[config.mk]
export PLATFORM = ihp-sg13g2
export DESIGN_NAME = sp_ram_load_ctrl
export DESIGN_NICKNAME = d
export VERILOG_FILES = /design/src/rtl/sp_ram_load_ctrl_pkg.sv /design/src/rtl/sp_ram_load_ctrl.sv
export SDC_FILE = /design/constraint.sdc
export NUM_CORES = 1
export LEC_CHECK = 0
export ABC_AREA = 1
export BUFFER_PORTS_ARGS = -buffer_cell sg13g2_buf_2
export CAP_MARGIN = 10
export CORE_ASPECT_RATIO = 1.2
export CORE_UTILIZATION = 44
export DETAILED_ROUTE_END_ITERATION = 6
export GPL_TIMING_DRIVEN = 1
export PLACE_DENSITY = 0.73
export SYNTH_ARGS = -nofsm -noshare
export SYNTH_HDL_FRONTEND = slang
export SYNTH_SLANG_ARGS = --single-unit
[constraint.sdc]
create_clock -name clk_in -period 4 [get_ports clk_in]
set_input_delay 0.8 -clock clk_in [delete_from_list [all_inputs] [get_ports clk_in]]
set_output_delay 0.8 -clock clk_in [all_outputs]
set_load 0.05 [all_outputs]
[src/rtl/sp_ram_load_ctrl_pkg.sv]
// Shared definitions for the RAM-path blocks: default widths and the
// load-controller state encoding (IDLE=0 .. CHECK=4).
package sp_ram_load_ctrl_pkg;

  localparam int DEF_ADDR_W = 8;
  localparam int DEF_DATA_W = 8;

  typedef enum logic [2:0] {
    ST_IDLE   = 3'd0,
    ST_LOAD   = 3'd1,
    ST_DRAIN  = 3'd2,
    ST_VERIFY = 3'd3,
    ST_CHECK  = 3'd4
  } state_e;

endpackage

[src/rtl/sp_ram_load_ctrl.sv]
// Load controller: accepts a stream of length_in bytes (valid/ready),
// writes them to consecutive RAM addresses starting at base_addr_in
// (wrapping), then reads the region back and compares an additive
// checksum. done_out pulses on match; error_out is sticky on mismatch
// or illegal length and is cleared by the next accepted start.
// Ports:
//   clk_in, rst_n_in                 clock, async active-low reset
//   start_in, base_addr_in, length_in job request (sampled in IDLE)
//   s_valid_in, s_data_in, s_ready_out upstream byte stream
//   ram_write_en_out, ram_address_out, ram_data_out, ram_data_in  RAM port
//   busy_out, done_out, error_out    status
module sp_ram_load_ctrl
  import sp_ram_load_ctrl_pkg::*;
#(
  parameter int ADDR_W = DEF_ADDR_W,
  parameter int DATA_W = DEF_DATA_W
) (
  input  logic              clk_in,
  input  logic              rst_n_in,
  input  logic              start_in,
  input  logic [ADDR_W-1:0] base_addr_in,
  input  logic [ADDR_W:0]   length_in,
  input  logic              s_valid_in,
  input  logic [DATA_W-1:0] s_data_in,
  output logic              s_ready_out,
  output logic              ram_write_en_out,
  output logic [ADDR_W-1:0] ram_address_out,
  output logic [DATA_W-1:0] ram_data_out,
  input  logic [DATA_W-1:0] ram_data_in,
  output logic              busy_out,
  output logic              done_out,
  output logic              error_out
);

  localparam logic [ADDR_W:0] MAX_LEN = {1'b1, {ADDR_W{1'b0}}};

  state_e              state_q, state_d;
  logic [ADDR_W-1:0]   base_q, base_d;
  logic [ADDR_W:0]     len_q, len_d;
  // Counts accepted bytes in LOAD, then read cycles in VERIFY.
  logic [ADDR_W:0]     cnt_q, cnt_d;
  logic [DATA_W-1:0]   wsum_q, wsum_d;
  logic [DATA_W-1:0]   rsum_q, rsum_d;
  logic                we_q, we_d;
  logic [ADDR_W-1:0]   addr_q, addr_d;
  logic [DATA_W-1:0]   data_q, data_d;
  logic                done_q, done_d;
  logic                err_q, err_d;

  logic                accept;
  logic                len_ok;
  logic [ADDR_W:0]     len_m1;

  always_ff @(posedge clk_in or negedge rst_n_in) begin
    if (!rst_n_in) state_q <= ST_IDLE;
    else           state_q <= state_d;
  end

  always_ff @(posedge clk_in or negedge rst_n_in) begin
    if (!rst_n_in) begin
      base_q <= '0;
      len_q  <= '0;
      cnt_q  <= '0;
      wsum_q <= '0;
      rsum_q <= '0;
      we_q   <= 1'b0;
      addr_q <= '0;
      data_q <= '0;
      done_q <= 1'b0;
      err_q  <= 1'b0;
    end else begin
      base_q <= base_d;
      len_q  <= len_d;
      cnt_q  <= cnt_d;
      wsum_q <= wsum_d;
      rsum_q <= rsum_d;
      we_q   <= we_d;
      addr_q <= addr_d;
      data_q <= data_d;
      done_q <= done_d;
      err_q  <= err_d;
    end
  end

  always_comb begin
    state_d = state_q;
    base_d  = base_q;
    len_d   = len_q;
    cnt_d   = cnt_q;
    wsum_d  = wsum_q;
    rsum_d  = rsum_q;
    we_d    = 1'b0;
    addr_d  = addr_q;
    data_d  = data_q;
    done_d  = 1'b0;
    err_d   = err_q;
    accept  = s_valid_in & (state_q == ST_LOAD);
    len_ok  = (length_in != '0) && (length_in <= MAX_LEN);
    len_m1  = len_q - 1'b1;

    case (state_q)
      ST_IDLE: begin
        if (start_in) begin
          if (len_ok) begin
            base_d  = base_addr_in;
            len_d   = length_in;
            cnt_d   = '0;
            wsum_d  = '0;
            rsum_d  = '0;
            err_d   = 1'b0;
            state_d = ST_LOAD;
          end else begin
            err_d = 1'b1;
          end
        end
      end
      ST_LOAD: begin
        if (accept) begin
          // Write is registered: presented in the cycle after the accept.
          we_d   = 1'b1;
          addr_d = base_q + cnt_q[ADDR_W-1:0];
          data_d = s_data_in;
          wsum_d = wsum_q + s_data_in;
          cnt_d  = cnt_q + 1'b1;
          if (cnt_q == len_m1) state_d = ST_DRAIN;
        end
      end
      ST_DRAIN: begin
        // Last write is on the bus now; line up the first read address.
        addr_d  = base_q;
        cnt_d   = '0;
        state_d = ST_VERIFY;
      end
      ST_VERIFY: begin
        rsum_d = rsum_q + ram_data_in;
        addr_d = addr_q + 1'b1;
        cnt_d  = cnt_q + 1'b1;
        if (cnt_q == len_m1) state_d = ST_CHECK;
      end
      ST_CHECK: begin
        state_d = ST_IDLE;
        if (wsum_q == rsum_q) done_d = 1'b1;
        else                  err_d  = 1'b1;
      end
      default: state_d = ST_IDLE;
    endcase
  end

  assign s_ready_out      = (state_q == ST_LOAD);
  assign busy_out         = (state_q != ST_IDLE);
  assign ram_write_en_out = we_q;
  assign ram_address_out  = addr_q;
  assign ram_data_out     = data_q;
  assign done_out         = done_q;
  assign error_out        = err_q;

endmodule

==> metrics, run 1 <==
overall power=~3 mW; first-pass GRT wire length=20.7 mm; slew margin rel.=0.885; max-fanout violation count=1; I/O Buffers=between 50 and 60; die width=~150 um; # fillers=873; reg2reg path depth=10; TritonCTS buffer count=17; # IOs=58; Crit path required time=approximately 3.2 ns; synthesis-stage register bit count=64; Post-Synthesis Cells=roughly 470; initial antenna violation count=0; tap cells=0; worst hold-check path type=flop to flop; DP HPWL=approximately 10 mm; worst hold path cell count=2; top cells by area, synth=dfrbpq_1 45%, nand2_1 8.5%, nor2_1 5.0%; Core Footprint=15100 sq um; drt wl/cell=roughly 23 um; Syn. warnings=1; clk sinks=64; Setup Fix Bufs, Post-CTS=0; mean post-synth cell area=about 15 sq um; Tmin final=between 2 and 2.5 ns; vias post-DR=3237; fin nets=between 500 and 600; post-route insts no fill=approximately 550; endpoint class of the critical path=output pin; design area=about 7800 sq um; placed instance count=~540; Clock Tree Buf Depth=2; final core occ=0.521; Die Y=172 um; GRT Total Usage=0.0714; post-cts gate resize count=0; max-cap violation count=0; drt total wl=13.0 mm; PD cells=slightly below 400 nW/um^2; Netlist cell types=33; failing checks=fanout limit; Worst Path Max Fanout=6; Worst Clk Skew=roughly 0.0045 ns; P&R area growth vs syn=13.6%; Via density=between 5 and 6; Starting DRT DRC Count=~170; clock latency on the worst-skew pair=~0.33 ns; Final setup viols=0; Post-DRT Antenna Nets=0; Fmax=a little under 500 MHz; Hold WS=roughly 0.30 ns; Critical Path AT=~1.2 ns; grt total ovfl=0; pre-CTS WS=roughly 1.8 ns; Synth Cell Area=roughly 7000 sq um; RSZ-0062 raised after global routing=false; vias in the first global route=3277; cts hold-fix bufs=0; Seq/Total Area, Yosys=0.454; Tightest Pin Transition=approximately 0.29 ns; Syn Nets=508; dpl cell area=between 7000 and 8000 sq um; RePlAce Congestion=about 0.48; Peak VDD IR=approximately 8300 uV; Synth area leader=dfrbpq_1; CTS root buf=buf_4; die area=roughly 26000 sq um; DRC=0; CTS tree=built; share of the synthesized area in the top cell type=0.454; TNS Setup=0 ns; share of cells above drive strength 1=0.202; Pleak=~500 nW; final slew viol count=0; ANT cells=0; DR pass1 iterations=4; clk slew on worst S/H paths=around 0.03 ns; outcome=finished, violations left; row count=35; Final Hold Viols=0; Critical Path Start Type=flop; Starting Density=0.459; H-Tree Depth=4; worst setup margin=between 1.5 and 2 ns; pin count of the biggest net entering global routing=17; CP Class=flop to output pin; crit share post-route=0.504
cell families after synthesis:
| kind of cell | count (synthesis) | synth area share |
|---|---|---|
| multiplexers | 14 | 0.0368 |
| buffers and inverters | 73 | 0.0706 |
| XOR/XNOR | 42 | 0.0882 |
| AND/OR/NAND/NOR | 191 | 0.228 |
| flip-flops | 64 | 0.454 |
| AO/OA/AOI/OAI | 87 | 0.123 |
layer usage:
metal / up-vias / part of all wire / routed length, um / global-route usage
Metal1: 1748 / - / - / -
Metal2: 1422 / 0.58 / 7530 / 0.195
Metal3: 67 / 0.40 / 5130 / 0.101
Metal4: 0 / 0.026 / 333 / 0
Metal5: - / 0 / 0 / 0
critical path, cell delays in order, from the launching register on:
cell and delay [ns]:
dfrbpq_1 0.24, inv_1 0.09, nor2_2 0.15, inv_1 0.09, nor2_2 0.12, buf_2 0.18
cell usage after synthesis:
cell and n:
nand3_1 14, nand3b_1 2, nor3_1 7, dfrbpq_1 64, inv_4 4, nor2_2 9
a22oi_1 10, buf_1 2, nand2b_2 2, or2_1 2, mux2_1 14, buf_8 1
nor4_1 1, xor2_1 21, buf_2 4, a21oi_2 1, nor2b_1 2, nand4_1 3
buf_4 2, and3_1 1, nor2_1 48, inv_1 52, xnor2_1 21, a21o_1 1
nand2b_1 6, a221oi_1 6, nand2_1 81, a21oi_1 37, o21ai_1 32, nor3_2 1
and2_2 1, nand2_2 11, inv_2 8
layout make-up:
| cell class | count | area [sq um] | share of cell area |
|---|---|---|---|
| flip-flops and latches | 64 | 3140 | 0.400 |
| inverters | 64 | 385 | 0.0490 |
| multi-input cells | 334 | 3290 | 0.419 |
| repair buffers | 75 | 650 | 0.0828 |
| clock buffers | 17 | 392 | 0.0499 |
flip-flops by register name, summed over array words and instances (netlist names):
name	count
cnt_q	9
len_q	9
base_q	8
ram_address_out	8
ram_data_out	8
rsum_q	8
wsum_q	8
state_q	3
done_out	1
error_out	1
ram_write_en_out	1
power by group:
group          internal [mW]  switching, mW  total [mW]
Clock                  0.301          0.174       0.475
Sequential              1.25          0.165        1.42
Combinational          0.423          0.711        1.13
cells in the final DEF (no fill, tap or decap), types with 16 or more instances in the layout:
master	Yosys	layout
a21oi_1	37	37
buf_1	2	17
buf_2	4	58
buf_8	1	16
dfrbpq_1	64	64
inv_1	52	52
nand2_1	81	81
nor2_1	48	48
o21ai_1	32	32
xnor2_1	21	21
xor2_1	21	21
final timing paths:
kind	startpoint	end	slack, ns
min reg2reg	ram_data_out[6]$_DFFE_PN0P_	ram_data_out[6]$_DFFE_PN0P_	0.30
max	state_q[0]$_DFFE_PN0P_	s_ready_out	1.98
min	ram_data_out[6]$_DFFE_PN0P_	ram_data_out[6]$_DFFE_PN0P_	0.30
max in group asynchronous	rst_n_in	base_q[6]$_DFFE_PN0P_	2.40
min in group asynchronous	rst_n_in	cnt_q[0]$_DFFE_PN0P_	0.66
max reg2reg	state_q[1]$_DFFE_PN0P_	ram_address_out[3]$_DFFE_PN0P_	2.31
Note: power is estimated with default switching activity, not from simulation.
==> run 2: changes to the inputs <==
--- a/config.mk
+++ b/config.mk
@@ -12,7 +12,7 @@
 export CORE_UTILIZATION = 44
 export DETAILED_ROUTE_END_ITERATION = 6
 export GPL_TIMING_DRIVEN = 1
-export PLACE_DENSITY = 0.73
+export PLACE_DENSITY = 0.75
 export SYNTH_ARGS = -nofsm -noshare
 export SYNTH_HDL_FRONTEND = slang
 export SYNTH_SLANG_ARGS = --single-unit
==> constraint.sdc (replaced) <==
create_clock -name clk_in -period 1.8 [get_ports clk_in]
set_input_delay 0.36 -clock clk_in [delete_from_list [all_inputs] [get_ports clk_in]]
set_output_delay 0.36 -clock clk_in [all_outputs]
set_load 0.05 [all_outputs]
==> metrics, run 2 (same netlist as run 1, synthesis figures left out) <==
crit share post-route=0.890; Critical Path AT=roughly 1.2 ns; Crit path required time=1.44 ns; dpl cell area=between 7000 and 8000 sq um; Core Footprint=approximately 15000 sq um; TritonCTS buffer count=17; vias in the first global route=about 3400; Post-DRT Antenna Nets=0; sw power=about 2.3 mW; Clock power frac=0.157; Setup Fix Bufs, Post-CTS=0; CP Launch Point=state_q[0]$_DFFE_PN0P_; Clock Tree Buf Depth=2; drt wl/cell=approximately 23 um; Net Sw Frac=0.345; fin nets=about 600; pin count of the biggest net entering global routing=17; max-fanout violation count=1; slew margin rel.=0.878; Reg power frac=0.468; Worst Path Max Fanout=6; Starting Density=0.459; post-cts gate resize count=0; worst setup margin=a little under 0.2 ns; overall power=about 6.7 mW; CP Class=flop to output pin; Fmax=around 620 MHz; most common cell after layout, fill and taps aside=nand2_1; # IOs=58; Final setup viols=0; most frequent cells in the layout=81 x nand2_1, 64 x dfrbpq_1, 60 x buf_2; ANT cells=0; pre-CTS WS=0.120 ns; worst hold-check path type=input pin to flop; Reg2Reg Launch Point=wsum_q[1]$_DFFE_PN0P_; internal power=4.40 mW; die width=roughly 150 um; endpoint class of the critical path=output pin; HP Start=length_in[6]; Final Hold Viols=0; initial antenna violation count=0; outcome=finished, violations left; design area=between 7000 and 8000 sq um; Top Registers=cnt_q: 9 flops, len_q: 9 flops; PD cells=851 nW/um^2; post-route insts no fill=560; failing checks=fanout limit; Worst Clk Skew=roughly 0.0036 ns; DR pass1 iterations=4; drt total wl=12.9 mm; final core occ=0.525; cts hold-fix bufs=0; H-Tree Depth=4; clk slew on worst S/H paths=0.03 ns; placed instance count=~540; power share of the combinational group=0.375; max-cap violation count=0; P&R area growth vs syn=14.3%; CP bufs+invs=3; Tightest Pin Transition=about 0.3 ns; GRT Total Usage=0.0721; Die Y=roughly 170 um; die area=~26000 sq um; row count=35; final slew viol count=0; crit path cell chain=inv_1 > nor2_2 > inv_1 > nor2_2 > buf_2; clk sinks=64; Starting DRT DRC Count=between 200 and 250; DRC=0; I/O Buffers=57; Slowest Stage Delay on Critical Path=~0.23 ns; tap cells=0; Hold WS=~0.2 ns; clock latency on the worst-skew pair=between 0.3 and 0.4 ns; first-pass GRT wire length=around 21 mm; RSZ-0062 raised after global routing=false; Peak VDD IR=29000 uV; grt total ovfl=0; TNS Setup=0 ns; Via density=5.86; Slowest-stage cell, CP=dfrbpq_1; Tmin final=1.60 ns; Critical Path Start Type=flop; share of cells above drive strength 1=0.204; CTS root buf=buf_4; Pleak=between 400 and 500 nW; CTS tree=built; Top Family by Delay on Critical Path=buffers and inverters; DP HPWL=between 10 and 15 mm; RePlAce Congestion=around 0.48; vias post-DR=between 3000 and 4000
-- run 2: changes by cell type in the layout (fill, tap and decap cells not counted) --
cell   change
buf_1      +4
buf_2      +2
-- run 2: metal layers --
layer,wire [um],GRT usage,vias up
Metal1,-,-,1757
Metal2,7260,0.192,1459
Metal3,5220,0.106,68
Metal4,391,0.000358,0
Metal5,0,0,-
-- run 2: area by class of cell --
cell class              count  area [sq um]
clock buffers              17           392
fillers                   874          7160
flip-flops and latches     64          3140
multi-input cells         334          3290
inverters                  64           385
repair buffers             81           697
-- run 2: power groups by stage --
stage	combinational, mW	sequential, mW	clock, mW
4_1_cts	2.52	3.16	1.07
5_1_grt	2.81	3.22	1.13
3_3_place_gp	2.43	3.16	0
2_1_floorplan	1.66	3.37	0
6_report	2.52	3.15	1.05
3_5_place_dp	2.51	3.17	0
-- run 2: tightest hold or removal path, stage by stage --
cell and delay, ns:
buf_2 0.06, inv_2 0.03, a21oi_1 0.05
-- run 2: final timing paths --
path,to,slack (ns),cells past startpoint
max in group asynchronous,ram_address_out[6]$_DFFE_PN0P_,1.04,3
max,s_ready_out,0.20,5
max reg2reg,wsum_q[7]$_DFFE_PN0P_,0.32,15
min in group asynchronous,ram_address_out[7]$_DFFE_PN0P_,0.28,1
min reg2reg,error_out$_DFFE_PN0P_,0.30,2
min,len_q[6]$_DFFE_PN0P_,0.20,3
==> run 3: changes to the inputs <==
--- a/config.mk
+++ b/config.mk
@@ -6,13 +6,14 @@
 export NUM_CORES = 1
 export LEC_CHECK = 0
 export ABC_AREA = 1
+export ABC_CLOCK_PERIOD_IN_PS = 1800
 export BUFFER_PORTS_ARGS = -buffer_cell sg13g2_buf_2
 export CAP_MARGIN = 10
 export CORE_ASPECT_RATIO = 1.2
 export CORE_UTILIZATION = 44
 export DETAILED_ROUTE_END_ITERATION = 6
 export GPL_TIMING_DRIVEN = 1
-export PLACE_DENSITY = 0.75
+export PLACE_DENSITY = 0.71
 export SYNTH_ARGS = -nofsm -noshare
 export SYNTH_HDL_FRONTEND = slang
 export SYNTH_SLANG_ARGS = --single-unit
==> metrics, run 3 (same netlist as run 1, synthesis figures left out) <==
cts hold-fix bufs=0; grt total ovfl=0; max-cap violation count=0; CTS root buf=buf_4; Critical Path Start Type=flop; Final setup viols=0; # IOs=58; H-Tree Depth=4; pre-CTS WS=around 0.15 ns; Final Hold Viols=0; overall power=6.76 mW; failing checks=fanout limit; TNS Setup=0 ns; die width=about 150 um; Slowest-stage cell, CP=dfrbpq_1; CP bufs+invs=3; Die Y=~170 um; row count=35; first-pass GRT wire length=20.8 mm; Fmax=approximately 630 MHz; Crit path required time=~1.4 ns; Starting Density=0.459; Post-DRT Antenna Nets=0; drt total wl=13.2 mm; Setup Fix Bufs, Post-CTS=0; pin count of the biggest net entering global routing=17; share of cells above drive strength 1=0.200; Top Family by Delay on Critical Path=buffers and inverters; Critical Path AT=approximately 1.2 ns; crit share post-route=0.882; initial antenna violation count=0; PD cells=roughly 860 nW/um^2; crit path cell chain=inv_1 > nor2_2 > inv_1 > nor2_2 > buf_2; vias post-DR=between 3000 and 4000; worst setup margin=between 0.2 and 0.25 ns; Peak VDD IR=approximately 26000 uV; Starting DRT DRC Count=224; Worst Clk Skew=0.00420 ns; endpoint class of the critical path=output pin; CP Class=flop to output pin; # fillers=871; Core Footprint=approximately 15000 sq um; clk sinks=between 60 and 70; vias in the first global route=3415; post-cts gate resize count=0; tap cells=0; max-fanout violation count=1; Hold WS=approximately 0.19 ns; CTS tree=built; RePlAce Congestion=around 0.48; ANT cells=0; clock latency on the worst-skew pair=approximately 0.33 ns; fin nets=between 500 and 600; area of the multi-input gates=between 3000 and 4000 sq um; final slew viol count=0; die area=about 26000 sq um; Tightest Pin Transition=about 0.29 ns; post-route insts no fill=about 560; Top Registers=cnt_q: 9 flops, len_q: 9 flops; placed instance count=roughly 540; Slowest Stage Delay on Critical Path=0.25 ns; Clock Tree Buf Depth=2; worst hold-check path type=input pin to flop; Via density=5.92; most frequent cells in the layout=81 x nand2_1, 64 x dfrbpq_1, 58 x buf_2; clk slew on worst S/H paths=approximately 0.030 ns; outcome=finished, violations left; Pleak=489 nW; most common cell after layout, fill and taps aside=nand2_1; drt wl/cell=23.5 um; DRC=0; FF/Latch Area=between 3000 and 4000 sq um; slew margin rel.=0.884; I/O Buffers=57; Worst Path Max Fanout=6; GRT Total Usage=0.0723; DP HPWL=between 10 and 15 mm; Tmin final=approximately 1.6 ns; DR pass1 iterations=5; RSZ-0062 raised after global routing=false; TritonCTS buffer count=17; P&R area growth vs syn=14.1%
## run 3: changes by cell type in the layout (fill, tap and decap cells not counted), sizes merged
cell,previous run,this run
buf,98,97
## run 3: stage by stage
| stage | cell area [sq um] | utilization |
|---|---|---|
| floorplan | 6910 | - |
| global placement | 7490 | 0.498 |
| detailed placement | 7490 | 0.498 |
| CTS | 7880 | 0.524 |
| global route | 7880 | 0.524 |
| finish | 7880 | 0.524 |
## run 3: worst register-to-register path: stages (launching register included)
cell	delay, ns
dfrbpq_1	0.24
xor2_1	0.17
nand2_1	0.08
nand2_1	0.08
nand2_1	0.06
nand2_1	0.06
nand2_1	0.08
nand2_1	0.09
nand2_1	0.08
nand2_1	0.08
nand2_1	0.08
nand3_1	0.05
nand2_1	0.07
a21oi_1	0.08
nand2b_1	0.08
nand2_2	0.03
## run 3: cell type report
cell class,instances,area share
timing repair buffer,80,0.0870
sequential,64,0.398
clock buffer,17,0.0497
multi-input combinational,334,0.417
inverter,64,0.0488
## run 3: per-layer routing
metal / wire length, um / up-vias / global-route usage
Metal5: 0 / - / 0
Metal4: 471 / 0 / 0
Metal3: 5200 / 68 / 0.105
Metal2: 7480 / 1494 / 0.195
Metal1: - / 1748 / -
## run 3: report_power, final
part | internal, mW | switching (mW)
logic | 0.950 | 1.59
clock network | 0.669 | 0.394
registers | 2.78 | 0.374
## run 3: path summary, 6_finish.rpt
kind / start / to / slack (ns) / depth (start not counted)
setup / recovery: state_q[0]$_DFFE_PN0P_ / s_ready_out / 0.21 / 5
hold / removal: base_addr_in[1] / base_q[1]$_DFFE_PN0P_ / 0.19 / 3
setup reg to reg: wsum_q[1]$_DFFE_PN0P_ / wsum_q[7]$_DFFE_PN0P_ / 0.30 / 15
hold reg to reg: error_out$_DFFE_PN0P_ / error_out$_DFFE_PN0P_ / 0.30 / 2
max in group asynchronous: rst_n_in / wsum_q[5]$_DFFE_PN0P_ / 0.99 / 3
min in group asynchronous: rst_n_in / wsum_q[3]$_DFFE_PN0P_ / 0.27 / 1
